$ cat src/rtl/key_event_pkg.sv
// Shared definitions for the PS/2 key event FIFO: prefix bytes, decoder
// state encoding and the stored event layout.
package key_event_pkg;

    localparam logic [7:0] PFX_EXT = 8'hE0;   // extended-key prefix
    localparam logic [7:0] PFX_BRK = 8'hF0;   // key-release prefix
    localparam int         EV_W    = 10;      // {break, ext, code}

    typedef enum logic [1:0] {
        IDLE     = 2'd0,
        GOT_E0   = 2'd1,
        GOT_F0   = 2'd2,
        GOT_E0F0 = 2'd3
    } dec_state_e;

    typedef struct packed {
        logic       brk;
        logic       ext;
        logic [7:0] code;
    } key_ev_t;

endpackage

$ cat src/rtl/sync_fifo.sv
// Show-ahead synchronous FIFO with count-based full/empty, sticky overflow
// on dropped writes, and a head output forced to zero while empty.
module sync_fifo #(
    parameter int W     = 10,
    parameter int DEPTH = 8,
    localparam int AW   = $clog2(DEPTH),
    localparam int CNTW = AW + 1
) (
    input  logic            clk_i,
    input  logic            clr_i,
    input  logic            wr_en_i,
    input  logic [W-1:0]    wr_data_i,
    input  logic            rd_en_i,
    input  logic            ovf_clr_i,
    output logic            rd_valid_o,
    output logic [W-1:0]    rd_data_o,
    output logic [CNTW-1:0] count_o,
    output logic            overflow_o
);

    logic [W-1:0]    mem_q [DEPTH];
    logic [AW-1:0]   rptr_q, wptr_q;
    logic [CNTW-1:0] cnt_q, cnt_d;
    logic            ovf_q;
    logic            empty, full, do_pop, do_push, drop;

    assign empty   = (cnt_q == '0);
    assign full    = (cnt_q == CNTW'(DEPTH));
    assign do_pop  = rd_en_i & ~empty;
    // A pop in the same cycle frees the slot, so a full FIFO still accepts.
    assign do_push = wr_en_i & (~full | do_pop);
    assign drop    = wr_en_i & full & ~do_pop;

    // Occupancy follows the net effect of push and pop.
    always_comb begin
        cnt_d = cnt_q;
        if (do_push && !do_pop)      cnt_d = cnt_q + 1'b1;
        else if (do_pop && !do_push) cnt_d = cnt_q - 1'b1;
    end

    // Pointers, count and sticky overflow; a drop beats a simultaneous clear.
    always_ff @(posedge clk_i or negedge clr_i) begin
        if (!clr_i) begin
            rptr_q <= '0;
            wptr_q <= '0;
            cnt_q  <= '0;
            ovf_q  <= 1'b0;
        end else begin
            if (do_push) wptr_q <= wptr_q + 1'b1;
            if (do_pop)  rptr_q <= rptr_q + 1'b1;
            cnt_q <= cnt_d;
            if (drop)           ovf_q <= 1'b1;
            else if (ovf_clr_i) ovf_q <= 1'b0;
        end
    end

    // Storage array is not reset; the empty mask hides stale contents.
    always_ff @(posedge clk_i) begin
        if (do_push) mem_q[wptr_q] <= wr_data_i;
    end

    assign rd_valid_o = ~empty;
    assign rd_data_o  = empty ? '0 : mem_q[rptr_q];
    assign count_o    = cnt_q;
    assign overflow_o = ovf_q;

endmodule

$ cat src/rtl/key_event_fifo.sv
// PS/2 scan-code prefix decoder feeding a show-ahead key event FIFO.
// Optional macro KEY_EVENT_FIFO_BREAK_EN: when defined, key releases are
// stored; otherwise they are decoded and dropped, and ev_break reads 0.
module key_event_fifo
    import key_event_pkg::*;
#(
    parameter int DEPTH = 8,
    parameter int CW    = $clog2(DEPTH) + 1
) (
    input  logic          clk,
    input  logic          clr,
    input  logic          rx_valid,
    input  logic [7:0]    rx_code,
    input  logic          rd_en,
    input  logic          ovf_clr,
    output logic          ev_valid,
    output logic [7:0]    ev_code,
    output logic          ev_break,
    output logic          ev_ext,
    output logic [CW-1:0] count,
    output logic          overflow
);

    localparam int CNTW = $clog2(DEPTH) + 1;

    dec_state_e      state_q;
    logic            is_ext, is_brk, is_data, push;
    key_ev_t         new_ev, head;
    logic [CNTW-1:0] fifo_cnt;

    assign is_ext  = (rx_code == PFX_EXT);
    assign is_brk  = (rx_code == PFX_BRK);
    assign is_data = ~is_ext & ~is_brk;

    assign new_ev.brk  = (state_q == GOT_F0) || (state_q == GOT_E0F0);
    assign new_ev.ext  = (state_q == GOT_E0) || (state_q == GOT_E0F0);
    assign new_ev.code = rx_code;

    // Push is taken straight from the receive strobe so an event is visible
    // the cycle after its final byte arrives.
`ifdef KEY_EVENT_FIFO_BREAK_EN
    assign push = rx_valid & is_data;
`else
    assign push = rx_valid & is_data & ~new_ev.brk;
`endif

    // Prefix decoder: E0 always restarts as a plain extended prefix, F0 adds
    // the release flag, any other byte completes the event.
    always_ff @(posedge clk or negedge clr) begin
        if (!clr) begin
            state_q <= IDLE;
        end else if (rx_valid) begin
            if (is_ext) begin
                state_q <= GOT_E0;
            end else if (is_brk) begin
                case (state_q)
                    IDLE:    state_q <= GOT_F0;
                    GOT_E0:  state_q <= GOT_E0F0;
                    default: state_q <= state_q;
                endcase
            end else begin
                state_q <= IDLE;
            end
        end
    end

    sync_fifo #(
        .W     (EV_W),
        .DEPTH (DEPTH)
    ) u_fifo (
        .clk_i      (clk),
        .clr_i      (clr),
        .wr_en_i    (push),
        .wr_data_i  (new_ev),
        .rd_en_i    (rd_en),
        .ovf_clr_i  (ovf_clr),
        .rd_valid_o (ev_valid),
        .rd_data_o  (head),
        .count_o    (fifo_cnt),
        .overflow_o (overflow)
    );

    assign ev_code = head.code;
    assign ev_ext  = head.ext;
`ifdef KEY_EVENT_FIFO_BREAK_EN
    assign ev_break = head.brk;
`else
    logic unused_brk;
    assign unused_brk = head.brk;
    assign ev_break   = 1'b0;
`endif
    assign count = CW'(fifo_cnt);

endmodule
$ cat config.mk
export PLATFORM = asap7
export DESIGN_NAME = key_event_fifo
export DESIGN_NICKNAME = d
export VERILOG_FILES = /design/src/rtl/key_event_pkg.sv /design/src/rtl/sync_fifo.sv /design/src/rtl/key_event_fifo.sv
export SDC_FILE = /design/constraint.sdc
export NUM_CORES = 1
export LEC_CHECK = 0
export BUFFER_PORTS_ARGS = -buffer_cell BUFx4_ASAP7_75t_R
export CAP_MARGIN = 5
export CORE_MARGIN = 3
export CORE_UTILIZATION = 55
export CORNER = WC
export DETAILED_ROUTE_END_ITERATION = 8
export GPL_TIMING_DRIVEN = 0
export PLACE_DENSITY = 0.78
export SETUP_SLACK_MARGIN = 15.0
export SKIP_LAST_GASP = 1
export SYNTH_ARGS = -nofsm -noshare
export SYNTH_HDL_FRONTEND = slang
export SYNTH_SLANG_ARGS = --single-unit
$ cat constraint.sdc
# times in ps, capacitances in fF
create_clock -name clk -period 1480 [get_ports clk]
set_clock_uncertainty 15 [all_clocks]
set_input_delay 296 -clock clk [delete_from_list [all_inputs] [get_ports clk]]
set_output_delay 296 -clock clk [all_outputs]
set_load 0.5 [all_outputs]
$ cat asap7_excerpts/config.mk
# From asap7/config.mk (excerpt)
# A value set with ?= is a default, which the design's own settings replace.
export DONT_USE_CELLS          = *x1p*_ASAP7* *xp*_ASAP7*
export DONT_USE_CELLS          += SDF* ICG*
export IO_PLACER_H             ?= M4
export IO_PLACER_V             ?= M5
export MIN_ROUTING_LAYER       ?= M2
export MIN_CLK_ROUTING_LAYER   ?= M4
export MAX_ROUTING_LAYER       ?= M7
$ cat asap7_excerpts/tech.lef
# From asap7/lef/asap7_tech_1x_201209.lef (excerpt)
LAYER M2
  TYPE ROUTING ;
  DIRECTION HORIZONTAL ;
  WIDTH 0.018 ;
  PITCH 0.045 0.036 ;
END M2
LAYER M3
  TYPE ROUTING ;
  DIRECTION VERTICAL ;
  PITCH 0.036 ;
  WIDTH 0.018 ;
END M3
LAYER M4
  TYPE ROUTING ;
  DIRECTION HORIZONTAL ;
  PITCH 0.048 ;
  WIDTH 0.024 ;
END M4
LAYER M5
  TYPE ROUTING ;
  DIRECTION VERTICAL ;
  PITCH 0.048 ;
  WIDTH 0.024 ;
END M5
LAYER M6
  TYPE ROUTING ;
  DIRECTION HORIZONTAL ;
  PITCH 0.064 ;
  WIDTH 0.032 ;
END M6
LAYER M7
  TYPE ROUTING ;
  DIRECTION VERTICAL ;
  PITCH 0.064 ;
  WIDTH 0.032 ;
  TYPE ROUTING ;
  DIRECTION VERTICAL ;
END M7
# From asap7/lef/asap7sc7p5t_28_R_1x_220121a.lef (excerpt)
SITE asap7sc7p5t
  CLASS CORE ;
  SIZE 0.054 BY 0.270 ;
END asap7sc7p5t
$ cat asap7_excerpts/setRC.tcl
# From asap7/setRC.tcl (excerpt)
# Resistance in kohm and capacitance in fF, per um of wire. Final timing uses extracted values instead.
set_layer_rc -layer M2 -resistance 4.62311E-02 -capacitance 1.84542E-01
set_layer_rc -layer M3 -resistance 3.63251E-02 -capacitance 1.53955E-01
set_layer_rc -layer M4 -resistance 2.03083E-02 -capacitance 1.89434E-01
set_layer_rc -layer M5 -resistance 1.93005E-02 -capacitance 1.71593E-01
set_layer_rc -layer M6 -resistance 1.18619E-02 -capacitance 1.76146E-01
set_layer_rc -layer M7 -resistance 1.25311E-02 -capacitance 1.47030E-01
set_wire_rc -signal -resistance 3.23151E-02 -capacitance 1.73323E-01
set_wire_rc -clock -resistance 5.13971E-02 -capacitance 1.44549E-01
$ cat asap7_excerpts/cells.lib
/* Excerpt of the cell library that the flow read, with its values unchanged. It holds, for a
   selection of cell families, the type with the most instances after synthesis of the first run. It
   also covers part of the worst setup path after synthesis of the first run. Delay tables are given
   for some arcs of that path. Of an arc's conditions, only those that set its delay on the path are
   kept. The other tables are samples, cut to their first index points. All files have the units and
   conditions of the first. Everything else is left out. */
/* asap7/lib/NLDM/asap7sc7p5t_INVBUF_RVT_SS_nldm_220122.lib.gz */
library (asap7sc7p5t_INVBUF_RVT_SS_nldm_211120) {
  delay_model : table_lookup;
  capacitive_load_unit (1,ff);
  leakage_power_unit : "1pW";
  time_unit : "1ps";
  voltage_unit : "1V";
  input_threshold_pct_fall : 50;
  input_threshold_pct_rise : 50;
  nom_temperature : 100;
  nom_voltage : 0.63;
  output_threshold_pct_fall : 50;
  output_threshold_pct_rise : 50;
  slew_lower_threshold_pct_fall : 10;
  slew_lower_threshold_pct_rise : 10;
  slew_upper_threshold_pct_fall : 90;
  slew_upper_threshold_pct_rise : 90;
  operating_conditions (PVT_0P63V_100C) {
    process : 1;
    temperature : 100;
    voltage : 0.63;
  }
  lu_table_template (delay_template_7x7_x1) {
    variable_1 : input_net_transition;
    variable_2 : total_output_net_capacitance;
  }
  cell (BUFx3_ASAP7_75t_R) {
    area : 0.08748;
    pin (Y) {
      direction : output;
      function : "A";
      timing () {
        related_pin : "A";
        timing_sense : positive_unate;
        timing_type : combinational;
        cell_fall (delay_template_7x7_x1) {
          index_1 ("5, 10, 20, 40, 80, 160, 320");
          index_2 ("1.44, 2.88, 5.76, 11.52, 23.04, 46.08, 92.16");
          values ( \
            "24.8193, 28.1881, 33.8516, 43.8214, 62.7618, 100.097, 174.548", \
            "26.432, 29.8185, 35.4588, 45.4512, 64.3912, 101.754, 176.216", \
            "30.0864, 33.4763, 39.1304, 49.1311, 68.0859, 105.434, 179.877", \
            "37.0392, 40.4033, 46.0787, 56.0753, 74.8951, 112.239, 186.67", \
            "47.6339, 51.3206, 57.2445, 67.4644, 86.3942, 123.388, 197.774", \
            "61.529, 65.5229, 72.0153, 82.5057, 101.724, 138.992, 212.794", \
            "79.2514, 83.8899, 91.0093, 102.165, 121.673, 158.937, 233.361" \
          );
        }
      }
    }
    pin (A) {
      direction : input;
      capacitance : 0.587707;
    }
  }
  cell (INVx1_ASAP7_75t_R) {
    area : 0.04374;
    leakage_power () {
      value : 707.158;
    }
    pin (Y) {
      direction : output;
      function : "!A";
    }
    pin (A) {
      direction : input;
      capacitance : 0.578766;
    }
  }
}
/* asap7/lib/NLDM/asap7sc7p5t_OA_RVT_SS_nldm_211120.lib.gz */
library (asap7sc7p5t_OA_RVT_SS_nldm_211120) {
  lu_table_template (delay_template_7x7_x1) {
    variable_1 : input_net_transition;
    variable_2 : total_output_net_capacitance;
  }
  cell (OA21x2_ASAP7_75t_R) {
    area : 0.10206;
    leakage_power () {
      value : 2495.68;
    }
    pin (Y) {
      direction : output;
      function : "(A1 * B) + (A2 * B)";
      timing () {
        related_pin : "B";
        timing_sense : positive_unate;
        timing_type : combinational;
        when : "(A1 * !A2)";
        cell_fall (delay_template_7x7_x1) {
          index_1 ("5, 10, 20, 40, 80, 160, 320");
          index_2 ("1.44, 2.88, 5.76, 11.52, 23.04, 46.08, 92.16");
          values ( \
            "24.9467, 29.4352, 37.1554, 51.5044, 79.5731, 135.442, 246.97", \
            "26.643, 31.1295, 38.8608, 53.213, 81.2857, 137.155, 248.69", \
            "30.3804, 34.8714, 42.6134, 56.975, 85.0518, 140.928, 252.465", \
            "37.3183, 41.8519, 49.6834, 63.9772, 92.1073, 147.991, 259.507", \
            "47.5286, 52.336, 60.3197, 74.8555, 102.922, 158.789, 270.358", \
            "60.8769, 66.2162, 74.7021, 89.465, 117.649, 173.489, 284.991", \
            "77.9815, 84.0129, 93.2655, 108.562, 136.915, 192.841, 304.463" \
          );
        }
      }
    }
    pin (A1) {
      direction : input;
      capacitance : 0.513005;
    }
    pin (A2) {
      direction : input;
      capacitance : 0.542924;
    }
    pin (B) {
      direction : input;
      capacitance : 0.531608;
    }
  }
}
/* asap7/lib/NLDM/asap7sc7p5t_SEQ_RVT_SS_nldm_220123.lib */
library (asap7sc7p5t_SEQ_RVT_SS_nldm_220123) {
  power_lut_template (passive_power_template_7x1) {
    variable_1 : input_transition_time;
  }
  cell (DFFHQNx1_ASAP7_75t_R) {
    area : 0.2916;
    leakage_power () {
      value : 3148.24;
    }
    pin (QN) {
      direction : output;
      function : "IQN";
    }
    pin (CLK) {
      direction : input;
      capacitance : 0.446638;
      internal_power () {
        when : "(!D * !QN)";
        fall_power (passive_power_template_7x1) {
          index_1 ("5, 10, 20");
          values ( \
            "0.451302, 0.449199, 0.445102" \
          );
        }
      }
    }
    pin (D) {
      direction : input;
      capacitance : 0.524726;
    }
    ff (IQN,IQNN) {
      clocked_on : "CLK";
      next_state : "!D";
    }
  }
}
/* asap7/lib/NLDM/asap7sc7p5t_SIMPLE_RVT_SS_nldm_211120.lib.gz */
library (asap7sc7p5t_SIMPLE_RVT_SS_nldm_211120) {
  lu_table_template (delay_template_7x7_x1) {
    variable_1 : input_net_transition;
    variable_2 : total_output_net_capacitance;
  }
  power_lut_template (power_template_7x7_x1) {
    variable_1 : input_transition_time;
    variable_2 : total_output_net_capacitance;
  }
  cell (NAND2x1_ASAP7_75t_R) {
    area : 0.08748;
    leakage_power () {
      value : 1019.9;
    }
    pin (Y) {
      direction : output;
      function : "(!A) + (!B)";
      internal_power () {
        related_pin : "B";
        rise_power (power_template_7x7_x1) {
          index_1 ("5, 10, 20");
          index_2 ("0.72, 1.44, 2.88");
          values ( \
            "0.154834, 0.159677, 0.1632", \
            "0.148475, 0.154539, 0.158739", \
            "0.143537, 0.146808, 0.152931" \
          );
        }
      }
    }
    pin (A) {
      direction : input;
      capacitance : 0.924899;
    }
    pin (B) {
      direction : input;
      capacitance : 0.924444;
    }
  }
  cell (OR3x1_ASAP7_75t_R) {
    area : 0.08748;
    pin (Y) {
      direction : output;
      function : "(A) + (B) + (C)";
      timing () {
        related_pin : "A";
        timing_sense : positive_unate;
        timing_type : combinational;
        cell_fall (delay_template_7x7_x1) {
          index_1 ("5, 10, 20, 40, 80, 160, 320");
          index_2 ("0.72, 1.44, 2.88, 5.76, 11.52, 23.04, 46.08");
          values ( \
            "40.2782, 45.7847, 54.8203, 70.3233, 98.9317, 154.837, 266.233", \
            "41.0128, 46.5391, 55.5728, 71.062, 99.6926, 155.596, 266.997", \
            "43.2267, 48.7517, 57.772, 73.2835, 101.901, 157.831, 269.216", \
            "48.7704, 54.2611, 63.2867, 78.7947, 107.433, 163.352, 274.741", \
            "58.1873, 64.1409, 73.3708, 89.0467, 117.685, 173.83, 285.179", \
            "71.2779, 77.2032, 86.6937, 102.781, 132.016, 187.896, 299.295", \
            "89.822, 96.1613, 106.068, 122.492, 151.865, 208.502, 320.693" \
          );
        }
      }
    }
    pin (A) {
      direction : input;
      capacitance : 0.549179;
    }
    pin (B) {
      direction : input;
      capacitance : 0.510903;
    }
    pin (C) {
      direction : input;
      capacitance : 0.511424;
    }
  }
}
# == Word level (Yosys, flattened, before mapping) ==
# Memories as Yosys holds them, arrays and structs flattened.
# Index checks and enable logic that the tools add are counted.
# totals
inputBits,13
regBits,13
mem_count,1
ramBits,80
out_inout_bits,16
elab_cells,52
# op_classes
eq_ne,7
mux,10
bitwise_logic,14
addsub,4
reduce_logical,11
# mem_list
name,words,word_bits,read_ports,rd_clocked_by_memory_dff,write_ports,line,text
u_fifo.mem_q,8,10,1,0,1,sync_fifo.sv:21,logic [W-1:0] mem_q [DEPTH];
# op_table
op,n
8-bit equality test (second input constant),2
9-bit two-way mux,1
4-bit two-way mux,2
1-bit AND,7
3-bit by 1-bit adder with 3-bit output (second input constant),2
1-bit NOT,6
4-bit by 1-bit adder with 4-bit output (second input constant),1
2-bit equality test (second input constant),2
4-bit equality test (second input constant),1
4-bit zero test,1
1-bit two-way mux,4
2-bit two-way mux,2
4-bit by 2-bit != test with 1-bit output (second input constant),1
2-bit case mux with 2 select lines,1
2-bit nonzero test,2
4-bit by 1-bit subtractor with 4-bit output (second input constant),1
2-bit by 1-bit equality test with 1-bit output (second input constant),1
1-bit logical AND,2
1-bit zero test,2
2-bit zero test,1
1-bit logical OR,2
2-bit AND reduction,1
1-bit OR,1

# == Logic depth before layout (Yosys ltp) ==
# Gate-level depths: netlist of the first run.
# logic_depth
depth_word,10
mapped_depth,10
ltp_nobuf,8

# == Hierarchy ==
# From an unflattened synthesis of the first run, not the netlist that was laid out.
# unflattened
hier_cells,547
hier_area_um2,67.855
# modules_own_cells
module,cells_each,seq_area_each_um2,n_inst,area_each_um2
sync_fifo,532,27.498,1,65.974
key_event_fifo,15,0.758,1,1.881

# == Worst setup path before layout of the first run ==
# OpenSTA, ideal clock, no wires.
# synth_timing
path_type,input port to flip-flop
startpoint,input port rx_code[6]
endpoint,register u_fifo.cnt_q[2] (netlist: u_fifo.count_o[2])
arrival_time_ps,659.4
cell_stages,10
n_path_buf,2
slack_ps,771.4
setup_time_ps,34.2
required_time_ps,1430.8
cell_sequence,BUFx2 NAND3x1 OAI21x1 AO221x1 BUFx3 FAx1 INVx1 OR3x1 OA21x2 XNOR2x2
# synth_via
elab_chain_cells,9
word_cells_on_any_way,13
classes_between,eq/ne (2); mux (1); bitwise (6); reduce/logical (4)
# synth_lines
element,line,text
from (decl),key_event_fifo.sv:13,"input logic [7:0] rx_code,"
8-bit equality test (on tied branches),"key_event_fifo.sv:31, key_event_fifo.sv:32",
1-bit NOT,key_event_fifo.sv:33,assign is_data = ~is_ext & ~is_brk;
1-bit AND *,key_event_fifo.sv:33,
1-bit AND * (2 in series),key_event_fifo.sv:44,assign push = rx_valid & is_data & ~new_ev.brk;
1-bit AND *,sync_fifo.sv:31,assign do_push = wr_en_i & (~full | do_pop);
1-bit zero test,sync_fifo.sv:38,else if (do_pop && !do_push) cnt_d = cnt_q - 1'b1;
1-bit logical AND,sync_fifo.sv:38,
2-bit nonzero test (no source line),n/a,
to (signal assigned),sync_fifo.sv:51,cnt_q <= cnt_d;
to (decl),sync_fifo.sv:23,"logic [CNTW-1:0] cnt_q, cnt_d;"
# Mark *: on every way between the ends. The rest lies on a longest branch, timed or not.
# A chain may end at the register's enable or synchronous reset.

# == Worst setup path in the final report of the first run ==
# layout_timing
startpoint,register u_fifo.rptr_q[0]
endpoint,output port ev_code[1]
# layout_via
elab_chain_cells,2
# layout_lines
element,line,text
from (decl),sync_fifo.sv:22,"logic [AW-1:0] rptr_q, wptr_q;"
from (signal assigned),sync_fifo.sv:50,if (do_pop) rptr_q <= rptr_q + 1'b1;
memory read 8 x 10 bit,n/a,
9-bit two-way mux,sync_fifo.sv:63,assign rd_data_o = empty ? '0 : mem_q[rptr_q];
to (decl),key_event_fifo.sv:17,"output logic [7:0] ev_code,"
# No other way between the ends.

# == The excerpt's cells in the synthesized netlist of the first run ==
# synth_cells_by_type
lib_cell,n,total_area_um2
NAND2x1,78,6.823
DFFHQNx1,72,20.995
INVx1,53,2.318
OA21x2,43,4.389
OR3x1,20,1.750
BUFx3,8,0.700
other types (23),199,24.611
all cells,473,61.586

# == Cell delays on the worst setup path before layout of the first run ==
# OpenSTA, ideal clock, no wires.
# synth_path_start
path_type,input port to flip-flop
port_arrival_ps,296.0
# synth_path_arcs
lib_cell,pins,edge_in_out,input_slew_ps,output_load_fF,arc_delay_ps,t_out_ps
BUFx2,A to Y,fall to fall,0.0,5.29,37.3,333.3
NAND3x1,A to Y,fall to rise,33.3,2.37,35.3,368.6
OAI21x1,A2 to Y,rise to fall,53.7,3.60,36.0,404.6
AO221x1,C to Y,fall to fall,45.9,0.59,52.6,457.1
BUFx3,A to Y,fall to fall,18.1,3.47,33.9,491.1
FAx1,CI to CON,fall to rise,19.2,1.09,36.6,527.7
INVx1,A to Y,rise to fall,66.0,0.55,20.3,548.0
OR3x1,A to Y,fall to fall,21.3,0.53,42.1,590.1
OA21x2,B to Y,fall to fall,17.2,0.77,27.3,617.4
XNOR2x2,B to Y,fall to rise,15.1,0.53,42.0,659.4
# synth_path_end
arrival_time_ps,659.4
required_time_ps,1430.8
slack_ps,771.4

==> results.cfg, run 1 <==
[worst_hold_path]
hold_depth = 1
hp-class = register to register
hold_start = u_fifo.overflow_o
hold_end = u_fifo.overflow_o

[clock_network]
root_buffer = BUFx2
clock_latency_ps = 103
cts_buffers = 9
cts_resized = 0
clk_pin_slew_ps = 65
htree_num_levels = 3
cts_hold_buf = 0
cts_buffer_depth = 2
cts_sinks = 85
post-cts-setup-buffer-count = 0
cts_tree = done

[sta]
finalMaxSlewViolations = 0
worst_pin_slew_ps = 118
min_period_ps = 844
timing.final.crit_share = 0.570
fin_setup_tns_ps = 0
hold_viol_final = 0
rsz0062_at_grt = false
relSlewSlack = 0.632
report.final.setup_viol = 0
max_freq_mhz = 1180

[worst_setup_path]
rrSetupSlack_ps = 975
worstSetupPathType = register to output pin
crit_family = buffers and inverters
cpMaxStageDelayCell = DFFASRHQNx1
crit_path_end_kind = output pin
worstReg2RegEnd = u_fifo.count_o[2]
critPathMaxStageDelay_ps = 93
crit_chain = BUFx2, BUFx2, NAND2x1, OA211x2, OR3x1, AND3x1, BUFx4
path_max_fanout = 10
critPathLaunchType = register
cpMostUsedCell = BUFx2
r2r_cells = 9
cp-startpoint = u_fifo.rptr_q[0]
timing.rr.start = u_fifo.count_o[0]
cp.arrival_ps = 533
cp.required_ps = 1169
critPathBufInv = 3

[yosys]
synthTopCellsByArea = DFFHQNx1 34%, NAND2x1 11%, DFFASRHQNx1 8.0%
ys.flop_type = DFFHQNx1
synth.largest_area_cell = DFFHQNx1
synth.distinct_cells = 29
ys_ff_latch = 85
synthesis.area_um2 = 61.6
synth.top_cell.area_share = 0.341
avgSynthCellArea_um2 = 0.130
ys_seq_area_frac = 0.421
yosysWarnings = 1
async_flop_share = 0.153
syn_inst = 473

[place]
hpwlAfterDp_um = 895
io_buffers = 19
gp_congestion = 0.559

[finish]
finish.utilization = 0.636
area.growth.synth_to_final_pct = 11.6
drive_gt1_frac = 0.325
antenna_cells = 0
fin_nets = 529

[global_route]
grt_max_degree = 16
grt.total_usage = 0.0534
grt_pass1_vias = 3802
gr-total-overflow = 0
grt_pass1_wl_mm = 1.92

[route]
drt_iter0_drc = 104
ant_nets = 0
remaining_drc_errors = 0
dr.pass1.iters = 4
drt_wl_total_mm = 1.24
routedWlPerCell_um = 2.08
route.vias.total = 4193
via_per_inst = 7.04
wl_m2_um = 482
wl_m3_um = 611
wl_m4_um = 114

[outcome]
outcome = completed

[power]
power.density_nw_per_um2 = 4580
ir_worst_vdd_mv = 2.06
p_leak_nw = 775

[die]
start_util = 0.570
boundaryPins = 29
fp.dieW_um = 16.6
coreArea_um2 = 108
rows = 38
fp.dieArea_um2 = 275
die_h_um = 16.6

[job]
drv_cap = 0
metal layers:
layer / track usage / part of all wire / vias to the layer above
M1: - / - / 1619
M2: 0.121 / 0.39 / 2323
M3: 0.107 / 0.49 / 219
M4: 0.0161 / 0.092 / 32
M5: 0.0139 / 0.027 / 0
M6: 0 / 0 / 0
M7: 0 / 0 / -
through the flow:
stage | instances | setup slack (ps) | power (mW) | instance area (um^2) | hold WS (ps)
finish | 596 | 636 | 0.315 | 68.7 | 65.8
CTS | 596 | 636 | 0.315 | 68.7 | 66.5
detailed placement | 580 | 736 | 0.273 | 66.3 | 68.9
global placement | 580 | 744 | 0.271 | 66.3 | 66.6
floorplan | 485 | 771 | 0.242 | 62.1 | 63.8
global route | 596 | 613 | 0.326 | 68.7 | 69.6
synthesized netlist by cell type, types with 5 or more instances:
master       count
AND2x2           5
NOR2x1          34
XNOR2x2          8
BUFx4f           5
INVx1           53
DFFHQNx1        72
OR3x1           20
OA21x2          43
BUFx2           16
NAND2x1         78
OA211x2         37
BUFx3            8
AND3x1          12
AO21x1          34
DFFASRHQNx1     13
BUFx6f           8
state kept, by name, indices dropped and copies added, names as in the netlist:
signal             count
u_fifo.wptr_q          3
u_fifo.rptr_q          3
u_fifo.mem_q          72
state_q                2
u_fifo.overflow_o      1
u_fifo.count_o         4
how the worst max path moves through the flow:
stage / slack, ps / endpoint / depth (start not counted)
floorplan: 771 / u_fifo.count_o[2] / 10
global placement: 744 / u_fifo.count_o[2] / 10
detailed placement: 736 / u_fifo.count_o[2] / 10
CTS: 636 / ev_code[0] / 7
global route: 613 / ev_code[1] / 7
finish: 636 / ev_code[1] / 7
area by class of cell:
class                      count  area, um^2
fill                         581        39.3
timing repair buffer          19        1.94
clock inverter                 3       0.292
sequential                    85        25.9
inverter                      53        2.32
tap                           76        2.22
tie                           14       0.612
multi-input combinational    292        28.6
buffer                        41        4.67
clock buffer                  13        2.17
cells by family after synthesis:
logic type,after synthesis,share of synthesized area
compound gates,122,0.206
other cells,2,0.00142
buf+inv,94,0.113
xor+xnor,8,0.0208
fa+ha+maj,1,0.00331
simple gates,161,0.234
flops,85,0.421
layout by cell type, fill, tap and decap left out, types with 5 or more instances in the layout:
cell type	netlist	routed
BUFx4	0	19
BUFx3	8	8
INVx1	53	53
AO21x1	34	34
NAND2x1	78	78
OR3x1	20	20
AND3x1	12	12
XNOR2x2	8	8
TIEHIx1	1	13
OA211x2	37	37
OA21x2	43	43
DFFASRHQNx1	13	13
AND2x2	5	5
BUFx6f	8	8
BUFx4f	5	5
DFFHQNx1	72	72
BUFx2	16	25
NOR2x1	34	34
power breakdown:
group,switching (mW),leakage (nW),internal (mW)
sequential,0.0196,259,0.0999
combinational,0.0624,469,0.0884
clock,0.0196,47.4,0.0240
Note: power is estimated with default switching activity, not from simulation.
==> run 2: changes to the inputs <==
ABC_AREA = 1   (was unset)
clock period = 865 ps   (was 1480 ps; I/O delays follow)
==> run 2 against run 1 <==
Compared with the run above: via count rose by 12%; clock power rose by 46%; routed wire length rose by 14%; sequential power rose by 54%; setup slack got worse by 550 ps; sequential share of layout area fell by 3.3 points.
==> results.cfg, run 2 <==
[sta]
worst_pin_slew_ps = 172
fin_setup_tns_ps = 0
rsz0062_at_grt = false
relSlewSlack = 0.462
report.final.setup_viol = 0
timing.final.crit_share = 0.896
fin_ws_ps = 89.6
max_freq_mhz = 1290
finalMaxSlewViolations = 0
hold_viol_final = 0
holdWs_ps = 62.3
min_period_ps = 775

[place]
hpwlAfterDp_mm = 1.06
gp_congestion = 0.568
dp.cells = 656
io_buffers = 27
pre_cts_ws_ps = 203

[yosys]
yosysWarnings = 1
ys_seq_area_frac = 0.383
synth.largest_area_cell = DFFHQNx1
synthTopCellsByArea = DFFHQNx1 31%, OAI21x1 19%, DFFASRHQNx1 7.3%
syn_inst = 537
avgSynthCellArea_um2 = 0.126
synth.top_cell.area_share = 0.311
ys.flop_type = DFFHQNx1
synth.most_common_cell = OAI21x1
synthesis.area_um2 = 67.6
ys_top_cells_by_count = 112 x OAI21x1, 90 x INVx1, 72 x DFFHQNx1
synth.distinct_cells = 30
async_flop_share = 0.153
ys_ff_latch = 85

[worst_setup_path]
cp.required_ps = 677
critPathMaxStageDelay_ps = 131
cpMostUsedCell = BUFx2
crit_chain = INVx1, NOR2x1, BUFx2, AO221x1, OA211x2, BUFx2, BUFx4
path_max_fanout = 10
worstSetupPathType = register to output pin
crit_path_end_kind = output pin
cpMaxStageDelayCell = DFFASRHQNx1
critPathLaunchType = register
cp.arrival_ps = 587

[clock_network]
root_buffer = BUFx4
cts_tree = done
cts_sinks = 85
clk_pin_slew_ps = 39
cts_hold_buf = 0
htree_num_levels = 3
cts_resized = 0
cts_buffers = 9
post-cts-setup-buffer-count = 0
cts_buffer_depth = 2
clock_latency_ps = 95

[global_route]
grt_pass1_wl_mm = 2.21
grt.total_usage = 0.0599
gr-total-overflow = 0
grt_max_degree = 14
grt_pass1_vias = 4303

[worst_hold_path]
hp-class = primary input to async pin

[route]
ant_nets = 0
dr.pass1.iters = 4
routedWlPerCell_um = 2.10
via_per_inst = 7.00
drt_wl_total_mm = 1.41
route.vias.total = 4702
remaining_drc_errors = 0
drt_iter0_drc = 126

[finish]
stdcell_count = 672
largest_reg_flops = 72
final_common_cell = OAI21x1
antenna_cells = 0
drive_gt1_frac = 0.248
finish.utilization = 0.632
fin_nets = 601
area.growth.synth_to_final_pct = 11.3
final_cell_mix = 112 x OAI21x1, 90 x INVx1, 72 x DFFHQNx1
top_register = u_fifo.mem_q

[outcome]
outcome = completed

[die]
fp.dieW_um = 17.1
die_h_um = 17.1
rows = 40
coreArea_um2 = 119
start_util = 0.568
boundaryPins = 29
fp.dieArea_um2 = 292

[power]
p_leak_nw = 797
ir_worst_vdd_mv = 4.33
power.density_nw_per_um2 = 7120

[job]
drv_cap = 0
run 2: layout make-up:
cell class / count / area, um^2
fill: 673 / 43.7
timing repair buffer: 27 / 2.76
tie: 14 / 0.612
multi-input combinational: 315 / 33.7
clock buffer: 15 / 1.92
tap: 80 / 2.33
inverter: 92 / 4.11
sequential: 85 / 25.9
buffer: 43 / 3.83
clock inverter: 1 / 0.102
run 2: metrics by stage:
step           area [um^2]  total power, mW
6_report              75.2            0.536
5_1_grt               75.2            0.557
4_1_cts               75.2            0.538
3_5_place_dp          73.2            0.477
3_3_place_gp          73.2            0.473
2_1_floorplan         68.1            0.418
run 2: layer usage:
layer	global-route usage	routed length [um]	vias to the layer above
M1	-	-	1839
M2	0.133	499	2564
M3	0.122	694	271
M4	0.0255	193	28
M5	0.00976	24	0
M6	0	0	0
M7	0	0	-
run 2: logic make-up (layout without fill, tap and decap cells):
| logic type | after synthesis | count (layout) | share of synthesized area |
|---|---|---|---|
| AND/OR/NAND/NOR | 107 | 107 | 0.147 |
| adder cells (fa/ha/maj) | 1 | 1 | 0.00302 |
| AO/OA/AOI/OAI | 200 | 200 | 0.331 |
| buffers and inverters | 135 | 178 | 0.118 |
| XOR/XNOR | 7 | 7 | 0.0166 |
| other | 2 | 14 | 0.00129 |
| flip-flops | 85 | 85 | 0.383 |
run 2: worst paths after layout:
| kind | start | end | slack, ps | cells after the start |
|---|---|---|---|---|
| max reg2reg | u_fifo.count_o[0] | u_fifo.mem_q[4][2] | 352 | 9 |
| max in group asynchronous | clr | state_q[0] | 749 | 1 |
| min | clr | u_fifo.count_o[0] | 62 | 1 |
| min in group clk | state_q[1] | state_q[1] | 67 | 1 |
| max | u_fifo.rptr_q[0] | ev_code[2] | 90 | 7 |
| min reg2reg | state_q[1] | state_q[1] | 67 | 1 |
run 2: report_power, final:
group	switching, mW	internal [mW]	total [mW]
logic	0.148	0.139	0.287
clock network	0.0307	0.0330	0.0638
registers	0.0201	0.165	0.185
run 2: worst max-delay path: cells and delay by family, from the launching register on:
kind	cells	cell delay [ps]
AND/OR/NAND/NOR	1	55
AO/OA/AOI/OAI	2	113
buffers and inverters	4	190
flip-flops	1	131
